==> config.mk <==
export PLATFORM = ihp-sg13g2
export DESIGN_NAME = controlador_vendas
export DESIGN_NICKNAME = d
export VERILOG_FILES = /design/src/rtl/controlador_vendas.sv
export SDC_FILE = /design/constraint.sdc
export NUM_CORES = 1
export LEC_CHECK = 0
export ABC_AREA = 1
export ABC_CLOCK_PERIOD_IN_PS = 2700
export BUFFER_PORTS_ARGS = -buffer_cell sg13g2_buf_2
export CAP_MARGIN = 10
export CELL_PAD_IN_SITES_DETAIL_PLACEMENT = 1
export CELL_PAD_IN_SITES_GLOBAL_PLACEMENT = 2
export CORE_ASPECT_RATIO = 0.7
export CORE_MARGIN = 20
export CORE_UTILIZATION = 38
export DETAILED_ROUTE_END_ITERATION = 6
export PLACE_DENSITY_LB_ADDON = 0.1
export SETUP_SLACK_MARGIN = 0.2
export SLEW_MARGIN = 15
export SYNTH_ARGS = -nofsm -noshare
export SYNTH_HDL_FRONTEND = slang
export SYNTH_SLANG_ARGS = --single-unit
==> constraint.sdc <==
create_clock -name clock -period 2.7 [get_ports clock]
set_input_delay 0.135 -clock clock [delete_from_list [all_inputs] [get_ports clock]]
set_output_delay 0.135 -clock clock [all_outputs]
set_load 0.05 [all_outputs]
==> src/rtl/controlador_vendas.sv <==
// Priced vending sequencer: accumulates coded coins as 25-cent credit units, sells one of
// four items over a req/ack handshake and refunds the remainder as alternating change pulses.
module controlador_vendas #(
    parameter int PRICE0         = 6,
    parameter int PRICE1         = 4,
    parameter int PRICE2         = 3,
    parameter int PRICE3         = 5,
    parameter int MAX_CREDIT     = 12,
    parameter int TIMEOUT_CYCLES = 1000
) (
    input  logic       clock,
    input  logic       reset,
    input  logic       coin_valid,
    input  logic       A,
    input  logic       B,
    input  logic       sel_valid,
    input  logic [1:0] sel,
    input  logic       cancel,
    input  logic       disp_ack,
    output logic [3:0] credit,
    output logic       disp_req,
    output logic [1:0] disp_item,
    output logic       change_pulse,
    output logic       coin_reject,
    output logic       sel_denied,
    output logic       busy
);
    localparam int TW = $clog2(TIMEOUT_CYCLES);

    typedef enum logic [1:0] {IDLE, CREDIT, DISPENSE, CHANGE} state_t;

    state_t        state_q, state_d;
    logic [3:0]    credit_q, credit_d;
    logic          disp_req_q, disp_req_d;
    logic [1:0]    disp_item_q, disp_item_d;
    logic          change_pulse_q, change_pulse_d;
    logic          coin_reject_q, coin_reject_d;
    logic          sel_denied_q, sel_denied_d;
    logic          busy_q, busy_d;
    logic [TW-1:0] timer_q, timer_d;

    logic [3:0]    coin_value;
    logic [4:0]    coin_sum;
    logic [3:0]    price_sel;
    logic [TW-1:0] timer_inc;
    logic          coin_fits;
    logic          refund;

    always_comb begin
        case ({A, B})
            2'b01:   coin_value = 4'd1;
            2'b10:   coin_value = 4'd2;
            2'b11:   coin_value = 4'd4;
            default: coin_value = 4'd0;
        endcase
        case (sel)
            2'd0:    price_sel = 4'(PRICE0);
            2'd1:    price_sel = 4'(PRICE1);
            2'd2:    price_sel = 4'(PRICE2);
            default: price_sel = 4'(PRICE3);
        endcase
    end

    assign coin_sum  = {1'b0, credit_q} + {1'b0, coin_value};
    assign coin_fits = (coin_value != 4'd0) && (coin_sum <= 5'(MAX_CREDIT));
    assign timer_inc = timer_q + 1'b1;
    // Any coin or selection restarts the idle count, so it can only time out when quiet.
    assign refund    = (state_q == CREDIT) &&
                       (cancel || (!coin_valid && !sel_valid && timer_inc == TW'(TIMEOUT_CYCLES - 1)));

    always_comb begin
        state_d        = state_q;
        credit_d       = credit_q;
        disp_req_d     = disp_req_q;
        disp_item_d    = disp_item_q;
        change_pulse_d = 1'b0;
        coin_reject_d  = 1'b0;
        sel_denied_d   = 1'b0;
        timer_d        = (coin_valid || sel_valid) ? '0 : timer_inc;

        case (state_q)
            IDLE, CREDIT: begin
                coin_reject_d = coin_valid && (refund || sel_valid || cancel || !coin_fits);
                if (refund) begin
                    state_d        = CHANGE;
                    change_pulse_d = 1'b1;
                    credit_d       = credit_q - 4'd1;
                end else if (sel_valid) begin
                    if (credit_q >= price_sel) begin
                        state_d     = DISPENSE;
                        credit_d    = credit_q - price_sel;
                        disp_req_d  = 1'b1;
                        disp_item_d = sel;
                    end else begin
                        sel_denied_d = 1'b1;
                    end
                end else if (coin_valid && !cancel && coin_fits) begin
                    state_d  = CREDIT;
                    credit_d = coin_sum[3:0];
                end
            end
            DISPENSE: begin
                coin_reject_d = coin_valid;
                if (disp_ack) begin
                    disp_req_d = 1'b0;
                    if (credit_q != 4'd0) begin
                        state_d        = CHANGE;
                        change_pulse_d = 1'b1;
                        credit_d       = credit_q - 4'd1;
                    end else begin
                        state_d = IDLE;
                    end
                end
            end
            default: begin
                coin_reject_d = coin_valid;
                // The unit is taken off in the same cycle its pulse is shown.
                if (change_pulse_q) begin
                    if (credit_q == 4'd0) state_d = IDLE;
                end else begin
                    change_pulse_d = 1'b1;
                    credit_d       = credit_q - 4'd1;
                end
            end
        endcase

        if (state_d != CREDIT) timer_d = '0;
        busy_d = (state_d == DISPENSE) || (state_d == CHANGE);
    end

    always_ff @(posedge clock or negedge reset) begin
        if (!reset) begin
            state_q        <= IDLE;
            credit_q       <= 4'd0;
            disp_req_q     <= 1'b0;
            disp_item_q    <= 2'd0;
            change_pulse_q <= 1'b0;
            coin_reject_q  <= 1'b0;
            sel_denied_q   <= 1'b0;
            busy_q         <= 1'b0;
            timer_q        <= '0;
        end else begin
            state_q        <= state_d;
            credit_q       <= credit_d;
            disp_req_q     <= disp_req_d;
            disp_item_q    <= disp_item_d;
            change_pulse_q <= change_pulse_d;
            coin_reject_q  <= coin_reject_d;
            sel_denied_q   <= sel_denied_d;
            busy_q         <= busy_d;
            timer_q        <= timer_d;
        end
    end

    assign credit       = credit_q;
    assign disp_req     = disp_req_q;
    assign disp_item    = disp_item_q;
    assign change_pulse = change_pulse_q;
    assign coin_reject  = coin_reject_q;
    assign sel_denied   = sel_denied_q;
    assign busy         = busy_q;
endmodule

== Word-level counts from Yosys, hierarchy flattened ==
Cells that the tools add are included.

* Bits in registers: 23
* Output and inout bits: 11
* Input port bits: 10
* Logic and storage cells: 98

* Reduce and logical (&&, ||, !) cells: 27
* Magnitude comparators: 2
* Equality and inequality tests: 19
* Add/subtract/negate cells: 4
* Multiplexer cells: 36
* Bitwise logic cells: 1

{| class="wikitable"
|+ Operators with widths
! kind !! count
|-
| 2-to-1 mux 4 bit || 7
|-
| 2-to-1 mux 10 bit || 2
|-
| one-hot mux 3 bit (3 select lines) || 2
|-
| 2-to-1 mux 2 bit || 8
|-
| 2-to-1 mux 1 bit || 13
|-
| equality test 2 bit, second input constant || 6
|-
| adder 10 x 1 -> 10 bit, second input constant || 1
|-
| equality test 10 bit, second input constant || 1
|-
| inequality test 2 bit, second input constant || 5
|-
| AND reduction 5 bit || 2
|-
| inequality test 4 bit, second input constant || 2
|-
| one-hot mux 4 bit (2 select lines) || 1
|-
| nonzero test 4 bit || 2
|-
| logical AND 1 bit || 7
|-
| equality test 2 x 1 -> 1 bit, second input constant || 3
|-
| logical OR 1 bit || 6
|-
| adder 4 x 4 -> 5 bit || 1
|-
| <= comparator 5 x 4 -> 1 bit, second input constant || 1
|-
| >= comparator 4 bit || 1
|-
| zero test 1 bit || 4
|-
| zero test 2 bit || 2
|-
| zero test 4 bit || 1
|-
| one-hot mux 1 bit (2 select lines) || 2
|-
| one-hot mux 2 bit (2 select lines) || 1
|-
| 8 further kinds || 8
|}

== Depth between registers and ports, before layout ==
Gate-level depths: netlist of the first run.

* Depth in word-level cells: 12
* Mapped depth: 15
* Gate-level depth less buffers: 14

== Worst setup path after synthesis of the first run ==
No wires, ideal clock.

* Path kind: flip-flop to flip-flop
* Start: reg credit_q[1], in the netlist credit[1]
* End: reg timer_q[0]
* Path slack: 1.239 ns
* Arrival: 1.336 ns
* Clock period less this slack: 1.461 ns
* Required time: 2.575 ns
* Buffers on the path: 1
* Cell stages (with the launch flop): 14
* Setup time: 0.125 ns
* Cells stage by stage: dfrbpq_1 buf_2 xor2_1 inv_1 o21ai_1 nand2_1 nand3_1 nand2_1 nor2_1 nor2_1 nand3_1 nor2_2 nand2_2 nor2_1

* Cells in the longest elaborated chain, start to end: 10
* Elaborated cells on any way between the ends: 18
* Those cells by class: 1 x add/sub; 2 x order compare; 1 x eq/ne; 10 x mux; 4 x reduce/logical

{| class="wikitable"
|+ RTL lines
! element !! line !! source
|-
| from (decl) || 33 || <nowiki>logic [3:0] credit_q, credit_d;</nowiki>
|-
| from (signal assigned) || 144 || <nowiki>credit_q <= credit_d;</nowiki>
|-
| adder 4 x 4 -> 5 bit || 64 || <nowiki>assign coin_sum = {1'b0, credit_q} + {1'b0, coin_value};</nowiki>
|-
| <= comparator 5 x 4 -> 1 bit || 65 || <nowiki>assign coin_fits = (coin_value != 4'd0) && (coin_sum <= 5'(MAX_CREDIT));</nowiki>
|-
| logical AND 1 bit || 65 ||
|-
| logical AND 1 bit || 97 || <nowiki>end else if (coin_valid && !cancel && coin_fits) begin</nowiki>
|-
| 2-to-1 mux 2 bit || 97 ||
|-
| 2-to-1 mux 2 bit || 88 || <nowiki>end else if (sel_valid) begin</nowiki>
|-
| 2-to-1 mux 2 bit || 84 || <nowiki>if (refund) begin</nowiki>
|-
| one-hot mux 2 bit (2 select lines) * || 81 || <nowiki>case (state_q)</nowiki>
|-
| inequality test 2 x 1 -> 1 bit * || 127 || <nowiki>if (state_d != CREDIT) timer_d = '0;</nowiki>
|-
| 2-to-1 mux 10 bit * || 127 ||
|-
| named net timer_d[0] || 40 || <nowiki>logic [TW-1:0] timer_q, timer_d;</nowiki>
|-
| to (signal assigned) || 151 || <nowiki>timer_q <= timer_d;</nowiki>
|-
| to (decl) || 40 ||
|}

Mark *: on every way through the listed nets, which the timed path passes. The rest lies on a longest branch.
A chain may end at the register's enable or synchronous reset.

== Worst setup path after layout of the first run ==
* Start: reg timer_q[0]
* End: reg timer_q[4]

* Cells in the longest elaborated chain, start to end: 9
* Elaborated cells on any way between the ends: 10
* Those cells by class: 1 x add/sub; 2 x eq/ne; 4 x mux; 3 x reduce/logical

{| class="wikitable"
|+ RTL lines
! element !! line !! source
|-
| adder 10 x 1 -> 10 bit || 66 || <nowiki>assign timer_inc = timer_q + 1'b1;</nowiki>
|-
| equality test 10 bit || 69 || <nowiki>(cancel || (!coin_valid && !sel_valid && timer_inc == TW'(TIMEOUT_CYCLES - 1)));</nowiki>
|-
| logical AND 1 bit || 69 ||
|-
| logical OR 1 bit || 69 ||
|-
| logical AND 1 bit || 68 || <nowiki>assign refund = (state_q == CREDIT) &&</nowiki>
|-
| 2-to-1 mux 2 bit || 84 ||
|-
| one-hot mux 2 bit (2 select lines) || 81 ||
|-
| named net state_d[0] || 32 || <nowiki>state_t state_q, state_d;</nowiki>
|-
| inequality test 2 x 1 -> 1 bit || 127 ||
|-
| 2-to-1 mux 10 bit || 127 ||
|-
| named net timer_d[4] || 40 ||
|}

The timed path passes the listed nets, and every way through them passes these cells.

==> run_results.csv, run 1 <==
group,metric,value,unit
status,outcome,"complete, no violations",
floorplanning,dieArea,15400,µm²
logic_synthesis,synth_flop_cell,"dfrbpq_1",
clock_network,ctsResizeCount,0,
timing,fin_crit,1.90,ns
power_and_ir_drop,power_density,458,nW/µm²
floorplanning,start_util,41.5,%
clock_network,cts.clk_slew.worst_paths,0.05,ns
logic_synthesis,synth_cell_types,22,
timing,drv_fanout,0,
timing,hold_viol,0,
critical_path,critPathTopFamily,"simple AND/OR/NAND/NOR gates",
grt,antenna_found_initial,0,
final_layout,final_layout_size_suffix_gt1_share,15.5,%
power_and_ir_drop,switchingPower,521,µW
place,gp_congestion,0.481,
timing,slew_headroom,91.6,%
grt,grt_overflow_total,0,
grt,grt_usage,5.36,%
critical_path,r2r_setup_slack,0.80,ns
hold_path,hold_class,"in2async",
floorplanning,die_h,110,µm
logic_synthesis,synthTopCellsByArea,"dfrbpq_1 41%, nand2_1 15%, nor2_1 7.4%, xnor2_1 6.0%, nand3_1 5.8%",
drt,routedWlPerCell,23.7,µm
power_and_ir_drop,p_total,1340,µW
logic_synthesis,syn-num-nets,219,
drt,vias_per_cell,5.72,
critical_path,r2r-end,"timer_q[4]$_DFF_PN0_",
critical_path,cp-end-kind,"register",
critical_path,crit_top_cell,"nand2_2",
timing,min_period_over_period,70.3,%
clock_network,cts_buffers,5,
place,place_ws,0.838,ns
place,place.port_buffers,20,
power_and_ir_drop,switching_share,38.8,%
grt,grt_pass1_vias,1536,
clock_network,cts.sinks,22,
drt,ant_nets,0,
logic_synthesis,synth_seq_cells,22,
power_and_ir_drop,ir_drop,4690,µV
critical_path,path_class,"reg2reg",
timing,setup_slack,0.802,ns
logic_synthesis,netlist_area,2650,µm²
power_and_ir_drop,p_leak,0.198,µW
power_and_ir_drop,seq_power_share,45.8,%
final_layout,final_nets,249,
power_and_ir_drop,p_comb_share,43.7,%
clock_network,holdBufCountCts,0,
critical_path,startpoint,"timer_q[0]$_DFF_PN0_",
clock_network,h-tree-depth,2,
timing,setup_viol,0,
critical_path,cp-start-kind,"register",
drt,num_vias,1366,
power_and_ir_drop,p_int,822,µW
power_and_ir_drop,clkPwrFrac,10.6,%
floorplanning,coreArea,6380,µm²
drt,drc,0,
clock_network,clk_path_buf_depth,2,
floorplanning,boundaryPins,21,
critical_path,slowest_delay,0.23,ns
place,dpl.hpwl,4.79,mm
timing,clock_skew,0.00592,ns
critical_path,cp_num_buf_inv,2,
critical_path,slowest_stage,"dfrbpq_1",
clock_network,post-cts-setup-buffer-count,0,
drt,finalWirelength,5.67,mm
logic_synthesis,seq_area_frac_synth,40.6,%
flow_run,maxCapViolCount,0,
timing,tightestPinTransition,0.211,ns
final_layout,area_growth,10.5,%
critical_path,cp_cell_sequence,"nand3_1 -> nor3_2 -> nand3_1 -> nand2_1 -> nand2_1 -> nor2b_1 -> nand3_1 -> nand2_2 -> nand2_2 -> buf_1 -> nand2b_1 -> nand2_1 -> nand2_2 -> nand2_2 -> buf_1 -> nor2_1",
grt,grt_pass1_wl,9.27,mm
critical_path,r2r_start,"timer_q[0]$_DFF_PN0_",
grt,grt_max_degree,9,
critical_path,worst-path-max-fanout,7,
critical_path,arrival,1.96,ns
clock_network,clk_latency,0.19,ns
critical_path,worstSetupEndpoint,"timer_q[4]$_DFF_PN0_",
critical_path,path_depth,16,
logic_synthesis,yosysWarnings,1,
floorplanning,fp-row-count,17,
critical_path,critPathRequiredTime,2.76,ns
final_layout,diodes,0,
logic_synthesis,syn_inst,209,
floorplanning,n_tap_cell,0,
drt,drtPass1Iterations,4,
logic_synthesis,yosysTopAreaCell,"dfrbpq_1",
timing,fmax,0.527,GHz
logic_synthesis,synth_top_area_share,40.6,%
clock_network,tritoncts,"done",
logic_synthesis,syn_area_per_cell,12.7,µm²
timing,final.setup.tns,0,ns
timing,rsz0062_at_grt,"false",
drt,drt_iter0_drc,28,
timing,drv_slew,0,
clock_network,root_buffer,"buf_4",
critical_path,r2r.worst_path.cells,16,
floorplanning,fp.dieW,140,µm
-- worst reg2reg max path, stage delays in order (launching register included) --
cell and delay [ns]:
dfrbpq_1 0.23, nand3_1 0.19, nor3_2 0.15, nand3_1 0.14, nand2_1 0.06, nand2_1 0.07
nor2b_1 0.07, nand3_1 0.10, nand2_2 0.07, nand2_2 0.08, buf_1 0.15, nand2b_1 0.07
nand2_1 0.06, nand2_2 0.04, nand2_2 0.08, buf_1 0.15, nor2_1 0.08
-- metal layers --
metal	up-vias	GRT usage (%)	part of all wire (%)	wire, µm
Metal1	731	-	-	-
Metal2	613	11.5	47	2680
Metal3	22	10.0	51	2900
Metal4	0	0	1.5	87
Metal5	-	0	0	0
-- synth_stat cells (2+ instances only) --
| master | count |
|---|---|
| nand2_1 | 53 |
| nor2_1 | 27 |
| inv_1 | 26 |
| dfrbpq_1 | 22 |
| nand3_1 | 17 |
| xnor2_1 | 11 |
| a21oi_1 | 10 |
| nor2b_1 | 8 |
| o21ai_1 | 8 |
| nand2_2 | 6 |
| nand2b_1 | 4 |
| nand4_1 | 4 |
| nor2_2 | 2 |
| nor3_1 | 2 |
| nor3_2 | 2 |
-- power groups by stage --
stage | Combinational (µW) | Clock [µW] | Sequential (µW)
final | 586 | 142 | 615
after global routing | 663 | 159 | 626
after CTS | 595 | 145 | 617
after detailed placement | 593 | 0 | 621
after global placement | 577 | 0 | 619
after floorplan | 343 | 0 | 703
-- cell type report --
cell class | count | area, µm²
flip-flops and latches | 22 | 1080
multi-input cells | 159 | 1410
inverters | 26 | 142
fillers | 501 | 3450
clock buffers | 5 | 72.6
clock inverters | 2 | 10.9
repair buffers | 25 | 218
-- worst min path at each step --
stage / slack [ns] / depth (start not counted) / endpoint / startpoint
6_report: 0.13 / 1 / disp_req$_DFFE_PN0P_ / reset
5_1_grt: 0.12 / 1 / change_pulse$_DFF_PN0_ / reset
4_1_cts: 0.13 / 1 / disp_req$_DFFE_PN0P_ / reset
3_5_place_dp: 0.29 / 2 / disp_item[0]$_DFFE_PN0P_ / disp_item[0]$_DFFE_PN0P_
3_3_place_gp: 0.29 / 2 / disp_item[1]$_DFFE_PN0P_ / disp_item[1]$_DFFE_PN0P_
2_1_floorplan: 0.22 / 1 / coin_reject$_DFF_PN0_ / coin_valid
-- per-stage QoR --
step	cells	area (µm²)	hold slack, ns	utilization [%]
3_3_place_gp	232	2850	0.285	44.6
3_5_place_dp	232	2850	0.288	44.6
6_report	239	2930	0.131	45.9
4_1_cts	239	2930	0.128	45.9
5_1_grt	239	2930	0.123	45.9
2_1_floorplan	209	2650	0.225	-
-- kinds of logic (layout without fill, tap and decap cells) --
group	Yosys count	after routing	share of synthesized area, %
AOI/OAI and AO/OA	19	19	6.57
xor gates and xnor gates	12	12	6.57
buffers and inverters	28	58	6.22
DFF	22	22	40.6
and+or+nand+nor	128	128	40.0
-- flip-flops by register name, indices dropped and copies added (netlist names) --
register,cells
credit,4
change_pulse,1
timer_q,10
busy,1
coin_reject,1
disp_req,1
state_q,1
sel_denied,1
disp_item,2
-- layout by cell type (no fill, tap or decap), types with 2 or more instances in the layout --
| master | count |
|---|---|
| dfrbpq_1 | 22 |
| buf_4 | 5 |
| nand3_1 | 17 |
| xnor2_1 | 11 |
| nand4_1 | 4 |
| buf_1 | 5 |
| nor2_2 | 2 |
| buf_2 | 20 |
| nand2_2 | 6 |
| nand2_1 | 53 |
| a21oi_1 | 10 |
| nor3_1 | 2 |
| inv_1 | 28 |
| nand2b_1 | 4 |
| o21ai_1 | 8 |
| nor3_2 | 2 |
| nor2_1 | 27 |
| nor2b_1 | 8 |
Note: power is estimated with default switching activity, not from simulation.
==> run 2: changes to the inputs <==
Settings changed: ABC_CLOCK_PERIOD_IN_PS 2700 to 1700, CORE_UTILIZATION 38 to 32.
Clock period 2.7 ns to 1.7 ns, I/O delays scaled along.
==> run 2 against run 1 <==
  * Setup slack lost 0.78 ns
  * Final cell count is 28% higher
  * Critical path depth increased by 1
  * Register-to-register slack lost 0.78 ns
  * Critical path type unchanged
==> run_results.csv, run 2 (synthesis results as in run 1) <==
group,metric,value,unit
status,outcome,"complete, no violations",
final_layout,diodes,0,
power_and_ir_drop,ir_drop,8990,µV
timing,fmax,0.595,GHz
critical_path,worst-path-max-fanout,3,
critical_path,critPathTopFamily,"buffers and inverters",
clock_network,h-tree-depth,2,
final_layout,final_nets,317,
floorplanning,coreArea,7790,µm²
grt,antenna_found_initial,0,
grt,grt_pass1_wl,11.3,mm
floorplanning,dieArea,17300,µm²
critical_path,arrival,1.76,ns
timing,fin_crit,1.68,ns
floorplanning,n_tap_cell,0,
final_layout,final_layout_size_suffix_gt1_share,28.7,%
timing,slew_headroom,90.3,%
timing,final.setup.tns,0,ns
grt,busiest_layer,"Metal2",
floorplanning,die_h,116,µm
critical_path,path_class,"reg2reg",
grt,grt_use_metal2,14.2,%
power_and_ir_drop,power_density,647,nW/µm²
clock_network,root_buffer,"buf_4",
drt,vias_per_cell,5.35,
timing,tightestPinTransition,0.244,ns
critical_path,slowest_stage,"dfrbpq_2",
grt,grt_max_degree,9,
drt,drc,0,
final_layout,largest_register_ffs,10,
final_layout,fin_util,46.5,%
drt,routedWlPerCell,23.4,µm
critical_path,crit_top_cell,"buf_1",
grt,metal4_usage,0,%
clock_network,cts.sinks,22,
timing,drv_fanout,0,
grt,grt_overflow_total,0,
place,gp_congestion,0.481,
grt,grt_pass1_vias,1723,
power_and_ir_drop,p_comb_share,47.8,%
power_and_ir_drop,switching_share,39.8,%
hold_path,hold_class,"in2reg",
final_layout,final_cell_mix,"62 x buf_1, 32 x nand2_1, 28 x buf_2",
critical_path,cp-start-kind,"register",
floorplanning,boundaryPins,21,
place,place.port_buffers,20,
place,placed_area,2920,µm²
critical_path,cp_num_buf_inv,12,
final_layout,final_cells,307,
drt,finalWirelength,7.19,mm
critical_path,r2r_setup_slack,0.02,ns
hold_path,holdPathStages,2,
timing,hold_viol,0,
critical_path,cp-end-kind,"register",
timing,drv_slew,0,
final_layout,area_growth,36.7,%
timing,setup_viol,0,
timing,min_period_over_period,98.9,%
critical_path,cp_cell_sequence,"nand3_1 -> nor3_2 -> nand3_1 -> buf_1 -> buf_1 -> buf_1 -> buf_1 -> buf_1 -> buf_1 -> buf_1 -> buf_1 -> buf_1 -> buf_2 -> buf_1 -> buf_1 -> nand2_2 -> nor2_2",
power_and_ir_drop,p_int,1410,µW
power_and_ir_drop,seq_power_share,42.3,%
critical_path,path_depth,17,
critical_path,r2r.worst_path.cells,17,
grt,metal3_usage,9.14,%
final_layout,largest_register,"timer_q",
clock_network,tritoncts,"done",
floorplanning,start_util,34.0,%
place,dp_cells,239,
clock_network,clk_path_buf_depth,2,
drt,drt_iter0_drc,92,
critical_path,slowest_delay,0.21,ns
critical_path,critPathRequiredTime,1.78,ns
timing,clock_skew,0.00166,ns
clock_network,cts_buffers,5,
grt,grt_usage,5.71,%
drt,num_vias,1642,
drt,ant_nets,0,
power_and_ir_drop,switchingPower,933,µW
clock_network,clk_latency,0.19,ns
clock_network,cts.clk_slew.worst_paths,0.05,ns
drt,drtPass1Iterations,4,
power_and_ir_drop,p_total,2340,µW
power_and_ir_drop,clkPwrFrac,9.9,%
power_and_ir_drop,p_leak,0.240,µW
final_layout,design_area,3630,µm²
floorplanning,fp-row-count,19,
place,dpl.hpwl,4.68,mm
final_layout,final_common_cell,"buf_1",
timing,rsz0062_at_grt,"true",
flow_run,maxCapViolCount,0,
floorplanning,fp.dieW,149,µm
## run 2: power by group through the flow
stage	Sequential, µW	Combinational [µW]	Clock [µW]
floorplan	1120	545	0
global placement	988	958	0
detailed placement	993	969	0
CTS	990	1020	238
global route	1010	1260	255
finish	991	1120	232
## run 2: what timing repair did
item,4_1_cts,5_1_grt
setup buffers,49,12
pin swaps,14,21
cloned,0,0
hold buffers,0,0
gates resized for setup,19,33
setup endpoints to repair,17,20
## run 2: final cells by class
type / instances / area, µm²
clock buffers: 5 / 72.6
multi-input cells: 159 / 1530
flip-flops and latches: 22 / 1090
fillers: 607 / 4170
clock inverters: 2 / 10.9
repair buffers: 93 / 775
inverters: 26 / 149
## run 2: worst paths after layout
check | start | to
min reg2reg | disp_item[1]$_DFFE_PN0P_ | disp_item[1]$_DFFE_PN0P_
max | timer_q[2]$_DFF_PN0_ | timer_q[6]$_DFF_PN0_
max in group asynchronous | reset | disp_req$_DFFE_PN0P_
min in group asynchronous | reset | timer_q[0]$_DFF_PN0_
min | coin_valid | coin_reject$_DFF_PN0_
max reg2reg | timer_q[2]$_DFF_PN0_ | timer_q[6]$_DFF_PN0_
## run 2: layer usage
metal | vias up | wire (µm)
Metal1 | 870 | -
Metal2 | 750 | 4000
Metal5 | - | 0
Metal4 | 0 | 175
Metal3 | 22 | 3020
## run 2: per-stage QoR
| step | setup WS (ns) | hold slack [ns] |
|---|---|---|
| floorplan | 0.239 | 0.175 |
| global placement | 0.106 | 0.278 |
| detailed placement | 0.0348 | 0.273 |
| CTS | 0.167 | 0.0674 |
| global route | -0.0613 | 0.0752 |
| finish | 0.0195 | 0.0861 |
==> run 3: changes to the inputs <==
Settings changed: ABC_AREA 1 to not set, CORE_UTILIZATION 32 to 34.
==> run 3 against run 2 <==
  * Final cell count shrank 27%
  * Core utilization fell by 7.1 points
  * Setup slack improved by 0.26 ns
  * Sequential share of layout area increased by 5.4 points
  * Combinational power shrank 9%
  * Worst hold slack worse by 0.020 ns
  * Power is 5.2% lower
  * Largest cell class unchanged
==> run_results.csv, run 3 <==
group,metric,value,unit
clock_network,cts.sinks,22,
grt,grt_pass1_wl,9.99,mm
drt,dr_wl_metal3,3.07,mm
clock_network,tritoncts,"done",
grt,antenna_found_initial,0,
clock_network,clk_latency,0.19,ns
grt,grt_overflow_total,0,
timing,min_period_over_period,83.4,%
final_layout,multi_input_area,1520,µm²
critical_path,path_class,"reg2reg",
timing,clock_skew,0.00666,ns
timing,fin_crit,1.42,ns
flow_run,maxCapViolCount,0,
critical_path,arrival,1.48,ns
critical_path,critPathRequiredTime,1.76,ns
final_layout,register_area,1080,µm²
drt,drtPass1Iterations,4,
timing,tightestPinTransition,0.241,ns
floorplanning,coreArea,7760,µm²
final_layout,largest_register,"timer_q",
final_layout,final_cell_mix,"25 x nor2_1, 23 x buf_2, 21 x dfrbpq_1",
logic_synthesis,syn_area_per_cell,14.7,µm²
final_layout,largest_register_ffs,10,
clock_network,cts_buffers,5,
timing,drv_slew,0,
final_layout,design_area,3060,µm²
clock_network,holdBufCountCts,0,
drt,drc,0,
critical_path,cp-start-kind,"register",
critical_path,r2r_setup_slack,0.28,ns
clock_network,h-tree-depth,2,
drt,drt_iter0_drc,39,
clock_network,root_buffer,"buf_4",
logic_synthesis,synth_cell_types,30,
logic_synthesis,synth_seq_cells,22,
logic_synthesis,synth_flop_cell,"dfrbpq_1",
floorplanning,dieArea,17200,µm²
logic_synthesis,syn_inst,190,
power_and_ir_drop,power_density,728,nW/µm²
final_layout,area_growth,9.42,%
place,placed_area,2920,µm²
final_layout,fillers,586,
timing,rsz0062_at_grt,"false",
floorplanning,fp.dieW,148,µm
floorplanning,fp-row-count,19,
timing,final.setup.tns,0,ns
critical_path,cp-end-kind,"register",
power_and_ir_drop,p_leak,0.281,µW
critical_path,r2r.worst_path.cells,8,
grt,grt_max_degree,9,
hold_path,holdPathStages,3,
place,dpl.hpwl,4.88,mm
grt,grt_usage,5.12,%
timing,fmax,0.705,GHz
timing,hold_viol,0,
power_and_ir_drop,ir_drop,4510,µV
logic_synthesis,seq_area_frac_synth,38.6,%
final_layout,final_common_cell,"nor2_1",
logic_synthesis,syn-num-nets,200,
place,place.port_buffers,20,
floorplanning,boundaryPins,21,
final_layout,final_cells,224,
drt,num_vias,1418,
final_layout,final_layout_size_suffix_gt1_share,17.4,%
critical_path,worst-path-max-fanout,7,
power_and_ir_drop,p_total,2220,µW
place,gp_congestion,0.481,
hold_path,hold_class,"in2reg",
clock_network,clk_path_buf_depth,2,
logic_synthesis,synthTopCellsByArea,"dfrbpq_1 39%, nor2_1 6.5%, a21oi_1 5.5%, o21ai_1 3.9%, xnor2_1 3.6%",
final_layout,diodes,0,
drt,wl_metal2,3.10,mm
drt,vias_per_cell,6.33,
final_layout,final_nets,234,
logic_synthesis,yosysWarnings,1,
drt,routed-wl-metal4,37,µm
floorplanning,die_h,116,µm
timing,drv_fanout,0,
status,outcome,"complete, no violations",
clock_network,cts.clk_slew.worst_paths,0.05,ns
place,dp_cells,216,
grt,grt_pass1_vias,1545,
logic_synthesis,synth_top_area_share,38.6,%
logic_synthesis,yosysTopAreaCell,"dfrbpq_1",
critical_path,cp_cell_sequence,"buf_2 -> a21o_1 -> a21oi_1 -> nor4_1 -> o21ai_1 -> buf_8 -> and4_1 -> nor4_2",
drt,ant_nets,0,
timing,setup_viol,0,
timing,hold_ws,0.0662,ns
critical_path,slowest_stage,"dfrbpq_1",
drt,routedWlPerCell,27.7,µm
floorplanning,n_tap_cell,0,
logic_synthesis,netlist_area,2790,µm²
logic_synthesis,yosysMostFrequentCell,"nor2_1",
logic_synthesis,synth_common_cells,"25 x nor2_1, 22 x dfrbpq_1, 17 x a21oi_1",
drt,finalWirelength,6.21,mm
critical_path,slowest_delay,0.26,ns
timing,slew_headroom,90.4,%
floorplanning,start_util,36.0,%
==> run 3: cell types whose count changed after synthesis, sizes merged, moves of 6 or more <==
| cell | delta |
|---|---|
| nor4 | +6 |
| inv | -16 |
| nor3 | +6 |
| nand3 | -7 |
| nand2 | -48 |
| nor2b | -6 |
| or2 | +6 |
| a21oi | +8 |
| a21o | +8 |
| buf | +7 |
==> run 3: worst paths after layout <==
kind,start,endpoint
setup / recovery,credit[0]$_DFFE_PN0P_,credit[0]$_DFFE_PN0P_
hold reg to reg,disp_req$_DFFE_PN0P_,disp_req$_DFFE_PN0P_
min in group asynchronous,reset,credit[1]$_DFFE_PN0P_
hold / removal,coin_valid,coin_reject$_DFF_PN0_
max in group asynchronous,reset,timer_q[7]$_DFF_PN0_
setup reg to reg,credit[0]$_DFFE_PN0P_,credit[0]$_DFFE_PN0P_
==> run 3: layout make-up <==
cell class              instances  share of cell area (%)
flip-flops and latches         22                    35.3
clock buffers                   5                    2.38
repair buffers                 36                    10.5
multi-input cells             149                    49.7
inverters                      10                    1.78
clock inverters                 2                   0.356
==> run 3: cells by family after synthesis <==
family	Yosys count	share of synthesized area (%)
compound gates	42	15.5
flops	22	38.6
mux	4	2.66
xor+xnor	10	5.20
simple gates	93	30.1
buf+inv	19	7.86
==> run 3: timing repair <==
action | CTS | global route
resized for setup | 1 | 5
setup buffers | 1 | 0
pin swaps | 1 | 0
endpoints found under the setup margin | 2 | 5
==> run 3: routing by layer <==
layer | up-vias | global-route usage [%] | share of wire, %
Metal2 | 659 | 11.6 | 50
Metal3 | 6 | 9.13 | 49
Metal5 | - | 0 | 0
Metal4 | 0 | 0 | 0.60
Metal1 | 753 | - | -
==> run 3: where the power goes <==
part,internal (µW),total (µW),switching [µW]
registers,873,971,97.8
clock network,112,234,122
logic,365,1020,653
==> run 3: critical path, delay by kind of cell (launching register included) <==
| kind | cells | cell delay [ns] |
|---|---|---|
| compound gates | 3 | 0.32 |
| buf+inv | 2 | 0.27 |
| flops | 1 | 0.26 |
| simple gates | 3 | 0.44 |
==> run 3: per-stage QoR <==
stage               worst slack, ns  utilization (%)
global placement              0.191             37.7
CTS                           0.226             39.2
floorplan                     0.297                -
finish                        0.282             39.4
global route                  0.206             39.4
detailed placement            0.171             37.7
